==> config.mk <==
export PLATFORM = ihp-sg13g2
export DESIGN_NAME = mem_arbiter
export DESIGN_NICKNAME = d
export VERILOG_FILES = /design/src/rtl/mem_arbiter.sv
export SDC_FILE = /design/constraint.sdc
export NUM_CORES = 1
export LEC_CHECK = 0
export BUFFER_PORTS_ARGS = -buffer_cell sg13g2_buf_2
export CAP_MARGIN = 20
export CORE_MARGIN = 20
export CORE_UTILIZATION = 45
export CTS_BUF_LIST = sg13g2_buf_16
export CTS_CLUSTER_SIZE = 8
export DETAILED_ROUTE_END_ITERATION = 10
export GPL_TIMING_DRIVEN = 0
export PLACE_DENSITY = 0.74
export REMOVE_ABC_BUFFERS = 1
export SLEW_MARGIN = 5
export SYNTH_ARGS = -nofsm -noshare
export SYNTH_HDL_FRONTEND = slang
export SYNTH_SLANG_ARGS = --single-unit
export TNS_END_PERCENT = 100
==> constraint.sdc <==
create_clock -name clk -period 2.3 [get_ports clk]
set_clock_uncertainty 0.2 [all_clocks]
set_input_delay 0.115 -clock clk [delete_from_list [all_inputs] [get_ports clk]]
set_output_delay 0.115 -clock clk [all_outputs]
set_load 0.005 [all_outputs]
==> src/rtl/mem_arbiter.sv <==
// mem_arbiter
// -----------
// Shares a single-port 64-word data memory between instruction fetch (I port,
// read-only) and the load/store unit (D port, read/write). Every access is a
// three-state transaction: IDLE (arbitrate and latch), ACCESS (drive the
// memory for exactly one cycle), RESP (one-cycle ack to the winner).
//
// The D port has fixed priority. A wait counter tracks consecutive D grants
// taken while a fetch is pending. Once it reaches MAX_WAIT, the next grant
// goes to I.
//
// Parameters
//   MAX_WAIT    consecutive D grants tolerated while i_req is pending (1..15)
//   ADDR_LIMIT  first byte address outside the memory; accesses at or above
//               it complete with err=1 and never touch the memory
//
// Ports
//   clk, rst_n                   clock (rising edge), async active-low reset
//   i_req, i_addr                fetch request, held until i_ack
//   i_ack, i_rdata               fetch done pulse, fetched word
//   d_req, d_we, d_addr, d_wdata load/store request, held until d_ack
//   d_ack, d_rdata               load/store done pulse, loaded word
//   err                          qualifies the ack: access was out of range
//   busy                         high in ACCESS and RESP
//   MemRead, MemWrite            memory strobes (ACCESS only, never both)
//   MemAddress, WriteData        memory address / write data (0 outside ACCESS)
//   ReadData                     memory combinational read data

module mem_arbiter #(
  parameter int unsigned MAX_WAIT   = 4,
  parameter logic [31:0] ADDR_LIMIT = 32'h100
) (
  input  logic        clk,
  input  logic        rst_n,
  input  logic        i_req,
  input  logic [31:0] i_addr,
  output logic        i_ack,
  output logic [31:0] i_rdata,
  input  logic        d_req,
  input  logic        d_we,
  input  logic [31:0] d_addr,
  input  logic [31:0] d_wdata,
  output logic        d_ack,
  output logic [31:0] d_rdata,
  output logic        err,
  output logic        busy,
  output logic        MemRead,
  output logic        MemWrite,
  output logic [31:0] MemAddress,
  output logic [31:0] WriteData,
  input  logic [31:0] ReadData
);

  typedef enum logic [1:0] {
    IDLE   = 2'd0,
    ACCESS = 2'd1,
    RESP   = 2'd2
  } state_t;

  typedef enum logic {
    OWNER_I = 1'b0,
    OWNER_D = 1'b1
  } owner_t;

  localparam logic [3:0] MAX_WAIT_C = 4'(MAX_WAIT);

  state_t      state_q, state_d;
  owner_t      owner_q;
  logic [31:0] addr_q;
  logic [31:0] wdata_q;
  logic        we_q;
  logic        range_err_q;
  logic [3:0]  wait_cnt_q;

  logic        grant_d;
  logic        grant_i;

  // Winner selection; only acted on in IDLE. D loses its priority only when
  // a fetch has already been passed over MAX_WAIT times in a row.
  always_comb begin
    grant_d = d_req && !(i_req && (wait_cnt_q == MAX_WAIT_C));
    grant_i = i_req && !grant_d;
  end

  // ---------------------------------------------------------------------------
  // FSM: state register
  // ---------------------------------------------------------------------------
  // NOTE: sequential state is updated with non-blocking assignments so every
  // flop samples the pre-edge values regardless of process evaluation order.
  always_ff @(posedge clk or negedge rst_n) begin
    if (!rst_n) begin
      state_q <= IDLE;
    end else begin
      state_q <= state_d;
    end
  end

  // ---------------------------------------------------------------------------
  // FSM: next-state logic
  // ---------------------------------------------------------------------------
  // NOTE: every combinational output gets a default before the case so no
  // path leaves it unassigned, which would otherwise infer a latch.
  always_comb begin
    state_d = state_q;
    case (state_q)
      IDLE:    if (i_req || d_req) state_d = ACCESS;
      ACCESS:  state_d = RESP;
      RESP:    state_d = IDLE;
      default: state_d = IDLE;
    endcase
  end

  // ---------------------------------------------------------------------------
  // FSM: outputs (Moore). Reset forces IDLE asynchronously, so the strobes
  // drop the moment rst_n falls and an interrupted store is never committed.
  // ---------------------------------------------------------------------------
  always_comb begin
    MemRead    = 1'b0;
    MemWrite   = 1'b0;
    MemAddress = '0;
    WriteData  = '0;
    i_ack      = 1'b0;
    d_ack      = 1'b0;
    err        = 1'b0;
    busy       = 1'b0;
    case (state_q)
      ACCESS: begin
        busy = 1'b1;
        if (!range_err_q) begin
          MemRead    = !we_q;
          MemWrite   = we_q;
          MemAddress = addr_q;
          WriteData  = we_q ? wdata_q : '0;
        end
      end
      RESP: begin
        busy  = 1'b1;
        i_ack = (owner_q == OWNER_I);
        d_ack = (owner_q == OWNER_D);
        err   = range_err_q;
      end
      default: ;
    endcase
  end

  // ---------------------------------------------------------------------------
  // Request latch and starvation counter, updated only at the IDLE exit edge
  // (or every IDLE cycle for the counter clear).
  // ---------------------------------------------------------------------------
  // NOTE: the latched request fields are reset even though they are only
  // observed after a grant; this keeps the bus outputs deterministic and
  // costs nothing since these are a handful of flops, not a memory array.
  always_ff @(posedge clk or negedge rst_n) begin
    if (!rst_n) begin
      owner_q     <= OWNER_I;
      addr_q      <= '0;
      we_q        <= 1'b0;
      wdata_q     <= '0;
      range_err_q <= 1'b0;
      wait_cnt_q  <= '0;
    end else if (state_q == IDLE) begin
      if (grant_d) begin
        owner_q     <= OWNER_D;
        addr_q      <= d_addr;
        we_q        <= d_we;
        wdata_q     <= d_wdata;
        range_err_q <= (d_addr >= ADDR_LIMIT);
        // Count only grants that bypass a waiting fetch; a D grant with no
        // fetch pending is an IDLE cycle with i_req=0 and clears the count.
        if (!i_req) begin
          wait_cnt_q <= '0;
        end else if (wait_cnt_q < MAX_WAIT_C) begin
          wait_cnt_q <= wait_cnt_q + 4'd1;
        end
      end else if (grant_i) begin
        owner_q     <= OWNER_I;
        addr_q      <= i_addr;
        we_q        <= 1'b0;
        wdata_q     <= '0;
        range_err_q <= (i_addr >= ADDR_LIMIT);
        wait_cnt_q  <= '0;
      end else begin
        wait_cnt_q  <= '0;
      end
    end
  end

  // ---------------------------------------------------------------------------
  // Read-data capture at the ACCESS exit edge. Each port keeps its last read
  // value until its next read; stores leave d_rdata untouched.
  // ---------------------------------------------------------------------------
  always_ff @(posedge clk or negedge rst_n) begin
    if (!rst_n) begin
      i_rdata <= '0;
      d_rdata <= '0;
    end else if ((state_q == ACCESS) && !we_q) begin
      if (owner_q == OWNER_I) begin
        i_rdata <= range_err_q ? '0 : ReadData;
      end else begin
        d_rdata <= range_err_q ? '0 : ReadData;
      end
    end
  end

endmodule

==> impl_results.md, run 1 <==
- Clock buffer depth: 3
- Tmin final: 2.20 ns
- Crit-path max FO: 8
- Hold Violations, Final: 0
- DRT Metal2 WL: 18,900 µm
- Antenna violations before repair: 0
- Final routed DRC violation total: 0
- FF-to-FF End: addr_q[7]
- P_leak: 0.652 µW
- Crit Path Class: in -> reg
- Setup TNS: 0 ns
- Die height: 202 µm
- Final setup viols: 0
- Min-Delay Path Depth: 2
- Area of the multi-input gates: 4400 µm²
- CP endpoint kind: flop
- GPL Wtd Cong: 0.638
- Hpwl dp: 24,000 µm
- Maximum capacitance violations: 0
- Cell Pwr Density: 624 nW/µm²
- Aggregate routed wire length: 37,000 µm
- Port bufs: 266
- Drt wl/cell: 32.6 µm
- CTS Root Cell: buf_16
- IO Count: 267
- Critical R2R Launch: wait_cnt_q[0]
- Critical Path RT: 2.26 ns
- Initial Util: 46.1%
- Total GRT Usage: 11.8%
- Mean post-synth cell area: 18.8 µm²
- Synth Instances: 629
- Worst hold path type: reg -> reg
- Routed Metal3 length: 16,900 µm
- Row cnt: 42
- Library cells used by synthesis: 29
- Vias in the first global route: 6,839
- Length in cells of the worst reg-to-reg path: 8
- Placed cells: 940
- Largest net degree at the start of global routing: 17
- Mapped Area: 11,800 µm²
- Yosys warns: 1
- H-tree Lvls: 5
- Fill count: 983
- Via count: 6,641
- First-pass GRT wire length: 54,400 µm
- Register area: 6710 µm²
- Share of layout cells above drive strength 1: 28.5%
- Max-fanout violation count: 1
- Final Max Slew Viols: 0
- Run status: complete, but fails checks
- Synth Register Bits: 137
- TritonCTS clock tree: done
- Total die area: 40,800 µm²
- Top sig layer: Metal5
- Initial drt markers: 411
- Unrepaired setup endpoints after global routing: false
- Postcts setup bufs: 0
- Worst Tran Pin Value: 0.263 ns
- Layout Nets: 1,261
- Peak supply drop: 0.00768 V
- Clk sink count: 137
- Post-route ant nets: 0
- Period utilization: 95.7%
- DRT Pass-1 Iters: 4
- Tapcell Cnt: 0
- Area growth, synth to finish: 58.7%
- Metal4 Wirelength: 1260 µm
- Area of the core: 25,600 µm²
- Worst Path Arrival: 2.16 ns
- Hold Path Origin: wdata_q[22]
- Clock latency on the worst-skew pair: 0.29 ns
- Violated checks: max-fanout violations
- CTS Buf Count: 49
- WHS Endpoint: wdata_q[22]
- Ant diodes: 0
- Overflow after GRT: 0
- Relative slew slack: 89.5%
- R2R setup slack: 0.16 ns
- Die Wd: 202 µm
- Non-Filler Instances: 1,135
- Register area share after synthesis: 56.9%
- Vias per cell: 5.85
- CTS clk-pin slew, worst paths: 0.02 ns
- Fmax: 454 MHz
- Startpoint Class: primary input
==> worst max-delay path, stage by stage <==
cell,delay [ns]
dlygate4sd3_1,0.36
buf_2,0.11
nand3b_1,0.10
o21ai_1,0.11
buf_1,0.18
buf_1,0.23
buf_2,0.23
mux2_1,0.20
dlygate4sd3_1,0.39
mux2_1,0.14
==> Yosys cell counts, drive strengths merged <==
| cell type | n | share of area (%) |
|---|---|---|
| dfrbpq | 137 | 57 |
| nand2 | 134 | 8.2 |
| o21ai | 105 | 8.1 |
| and2 | 67 | 5.2 |
| mux2 | 64 | 9.9 |
| buf | 45 | 5.6 |
| nand2b | 36 | 2.8 |
| nor4 | 12 | 1.1 |
| inv | 5 | 0.25 |
| nor2 | 5 | 0.34 |
| nor2b | 3 | 0.23 |
| nor3 | 3 | 0.23 |
| or2 | 3 | 0.25 |
| and4 | 2 | 0.25 |
| nand3 | 2 | 0.15 |
| nand4 | 2 | 0.18 |
| a21o | 1 | 0.11 |
| a21oi | 1 | 0.077 |
| a22oi | 1 | 0.092 |
| nand3b | 1 | 0.11 |
==> cells in the final DEF (no fill, tap or decap), types with 12 or more instances in the layout <==
master / synthesis / final
nor4_1: 12 / 12
nand2b_1: 35 / 35
buf_16: 4 / 49
mux2_1: 62 / 62
and2_1: 67 / 67
buf_1: 6 / 88
o21ai_1: 105 / 105
nand2_1: 134 / 134
buf_2: 24 / 268
dfrbpq_1: 137 / 137
dlygate4sd3_1: 0 / 137
inv_1: 4 / 13
==> logic make-up after synthesis <==
group | synth area share [%]
buffers and inverters | 5.81
DFF | 56.9
and+or+nand+nor | 19.1
muxes | 9.88
AOI/OAI and AO/OA | 8.35
==> per-stage QoR <==
stage	hold WS [ns]	worst slack [ns]	power, µW	cell area [µm²]	util (%)
after floorplan	0.0120	-1.04	6080	11100	-
after global placement	0.0702	-2.20	7080	13600	52.9
after detailed placement	0.0744	0.546	7210	14200	55.5
after CTS	0.0185	0.104	11500	18700	73.0
after global routing	0.0915	0.00856	12100	18700	73.1
final	0.0773	0.0993	11700	18700	73.1
==> layout make-up <==
type / count / area share, %
flip-flops and latches: 137 / 35.9
repair buffers: 493 / 28.4
multi-input cells: 442 / 23.5
clock buffers: 49 / 11.9
clock inverters: 9 / 0.262
inverters: 5 / 0.155
==> per-layer routing <==
| metal | vias to the layer above | GRT usage, % |
|---|---|---|
| Metal4 | 2 | 0.366 |
| Metal5 | - | 0 |
| Metal2 | 3224 | 29.3 |
| Metal3 | 201 | 18.8 |
| Metal1 | 3214 | - |
==> where the power goes <==
part           total (µW)  internal (µW)  switching (µW)
sequential           4970           4620             352
combinational        2530           1220            1310
clock                4170           3090            1080
==> sequential cells by signal, indices dropped and copies added, names as in the netlist <==
register	count
addr_q	32
d_rdata	32
i_rdata	32
wdata_q	32
wait_cnt_q	4
state_q	2
owner_q	1
range_err_q	1
we_q	1
==> worst max path at each step <==
| stage | cells after the start | endpoint | from | slack [ns] |
|---|---|---|---|---|
| 6_report | 10 | addr_q[7] | i_req | 0.1 |
| 5_1_grt | 10 | addr_q[22] | i_req | 0.009 |
| 4_1_cts | 10 | addr_q[0] | i_req | 0.10 |
| 3_5_place_dp | 8 | addr_q[2] | state_q[0] | 0.55 |
| 3_3_place_gp | 5 | range_err_q | wait_cnt_q[0] | -2.20 |
| 2_1_floorplan | 4 | addr_q[0] | wait_cnt_q[0] | -1.04 |
==> timing repair <==
action	CTS	global route
hold buffers	136	1
hold endpoints to repair	134	1
resized for setup	0	2
endpoints found under the setup margin	0	10
(Power assumes the default switching activity.)
==> inputs of run 2 (changes only) <==
- GPL_TIMING_DRIVEN: 0 -> unset
==> impl_results.md, run 2 (synthesis results as in run 1) <==
- Crit-path slowest cell: dlygate4sd3_1 (unchanged)
- Tapcell Cnt: 0 (unchanged)
- Drt wl/cell: 31.3 µm (was 32.6 µm)
- Via count: 6,550 (was 6,641)
- Die height: 202 µm (unchanged)
- Violated checks: max-fanout violations (unchanged)
- Aggregate routed wire length: 35,300 µm (was 37,000 µm)
- Worst hold path type: in -> reg (was reg -> reg)
- Worst Tran Pin Value: 0.283 ns (was 0.263 ns)
- GPL Wtd Cong: 0.633 (was 0.638)
- CTS clk-pin slew, worst paths: 0.02 ns (about the same)
- Critical path buffer and inverter count: 5 (was 6)
- Finished Cell Area: 18,700 µm² (about the same)
- First-pass GRT wire length: 52,600 µm (was 54,400 µm)
- Area growth, synth to finish: 58.3% (was 58.7%)
- Max-fanout violation count: 1 (unchanged)
- Peak supply drop: 0.00946 V (was 0.00768 V)
- Initial Util: 46.1% (unchanged)
- Critical Path RT: 2.25 ns (was 2.26 ns)
- Clock buffer depth: 3 (unchanged)
- Final Max Slew Viols: 0 (unchanged)
- Row cnt: 42 (unchanged)
- Clk sink count: 137 (unchanged)
- Fmax: 480 MHz (was 454 MHz)
- Cell Pwr Density: 621 nW/µm² (was 624 nW/µm²)
- Top delay family on crit path: buffers and inverters (unchanged)
- Total GRT Usage: 11.4% (was 11.8%)
- Postcts setup bufs: 0 (unchanged)
- Crit Path Class: in -> reg (unchanged)
- Largest net degree at the start of global routing: 17 (unchanged)
- CTS Buf Count: 49 (unchanged)
- Overall power: 11,600 µW (was 11,700 µW)
- Total die area: 40,800 µm² (unchanged)
- Post-route ant nets: 0 (unchanged)
- CTS Root Cell: buf_16 (unchanged)
- Psw: 2660 µW (was 2740 µW)
- Antenna violations before repair: 0 (unchanged)
- Clk pwr share: 35.7% (about the same)
- Initial drt markers: 430 (was 411)
- P_int: 8930 µW (about the same)
- Clock latency on the worst-skew pair: 0.28 ns (was 0.29 ns)
- Die Wd: 202 µm (unchanged)
- Startpoint Class: primary input (unchanged)
- Period utilization: 90.6% (was 95.7%)
- Unrepaired setup endpoints after global routing: false (unchanged)
- Hold bufs inserted after CTS: 135 (was 136)
- H-tree Lvls: 5 (unchanged)
- CTS resizes: 0 (unchanged)
- Area of the core: 25,600 µm² (unchanged)
- CP endpoint kind: flop (unchanged)
- Worst Path Arrival: 2.04 ns (was 2.16 ns)
- Crit-path max FO: 8 (unchanged)
- Final routed DRC violation total: 0 (unchanged)
- Logic pwr share: 21.2% (was 21.7%)
- Hold Violations, Final: 0 (unchanged)
- Hpwl dp: 22,800 µm (was 24,000 µm)
- Most common cell after layout, fill and taps aside: buf_2 (unchanged)
- Run status: complete, but fails checks (unchanged)
- Port bufs: 266 (unchanged)
- CP peak stage delay: 0.38 ns (was 0.39 ns)
- DRT Pass-1 Iters: 5 (was 4)
- Share of layout cells above drive strength 1: 28.7% (was 28.5%)
- Placed cell areas: 14,200 µm² (about the same)
- Relative slew slack: 88.7% (was 89.5%)
- Sequential share of power: 43.1% (was 42.6%)
- P_leak: 0.656 µW (was 0.652 µW)
- Critical-path cell list: dlygate4sd3_1, buf_2, nand3b_1, o21ai_1, buf_4, buf_2, mux2_1, dlygate4sd3_1, mux2_1 (was dlygate4sd3_1, buf_2, nand3b_1, o21ai_1, buf_1, buf_1, buf_2, mux2_1, dlygate4sd3_1, mux2_1)
- Vias in the first global route: 6,803 (was 6,839)
- Commonest cells after routing, fill and taps aside: buf_2 (267), dfrbpq_1 (137), dlygate4sd3_1 (135), nand2_1 (134), o21ai_1 (105) (was buf_2 (268), dfrbpq_1 (137), dlygate4sd3_1 (137), nand2_1 (134), o21ai_1 (105))
- Sw Ratio: 23.0% (was 23.5%)
- Vias per cell: 5.81 (was 5.85)
- TritonCTS clock tree: done (unchanged)
- IO Count: 267 (unchanged)
- Overflow after GRT: 0 (unchanged)
- Ant diodes: 0 (unchanged)
- Layout Nets: 1,254 (was 1,261)
- Maximum capacitance violations: 0 (unchanged)
- Final setup viols: 0 (unchanged)
- Tmin final: 2.08 ns (was 2.20 ns)
-- run 2: layer usage --
metal / vias to the layer above / track usage (%) / routed length, µm
Metal1: 3202 / - / -
Metal2: 3116 / 28.7 / 18300
Metal3: 230 / 17.9 / 15800
Metal4: 2 / 0.291 / 1280
Metal5: - / 0 / 13
-- run 2: worst paths after layout --
kind,startpoint,end,slack (ns),cells after the start
worst min-delay path,d_addr[22],range_err_q,0.01,5
worst min register to register,wdata_q[3],wdata_q[3],0.08,2
max in group asynchronous,rst_n,d_rdata[24],0.96,5
worst max-delay path,i_req,addr_q[30],0.22,9
worst max register to register,wait_cnt_q[0],addr_q[30],0.28,7
min in group asynchronous,rst_n,wdata_q[21],0.36,3
-- run 2: tightest hold or removal path: stages --
cell and delay (ns):
buf_2 0.06, nor4_1 0.04, nand3_1 0.04, o21ai_1 0.08, o21ai_1 0.08
-- run 2: per-stage QoR --
stage	TNS (ns)	worst slack (ns)	cells	util [%]	hold WS, ns
4_1_cts	0	0.259	1128	72.9	0.00115
5_1_grt	0	0.112	1128	72.9	0.0527
3_5_place_dp	0	0.627	935	55.4	0.0743
3_3_place_gp	0	0.683	935	55.4	0.0695
6_report	0	0.216	1128	72.9	0.0115
2_1_floorplan	-58.79	-1.04	584	-	0.0120
-- run 2: cell type report --
cell class | instances | area, µm²
clock buffer | 49 | 2220
inverter | 5 | 29.0
multi-input combinational | 442 | 4400
fill | 964 | 6930
sequential | 137 | 6710
clock inverter | 9 | 49.0
timing repair buffer | 486 | 5260
-- run 2: power groups by stage --
stage / sequential (µW) / combinational, µW / clock (µW)
4_1_cts: 4970 / 2380 / 4140
5_1_grt: 5070 / 2690 / 4280
3_3_place_gp: 4970 / 2140 / 0
6_report: 5000 / 2450 / 4140
3_5_place_dp: 4970 / 2200 / 0
2_1_floorplan: 4900 / 1180 / 0
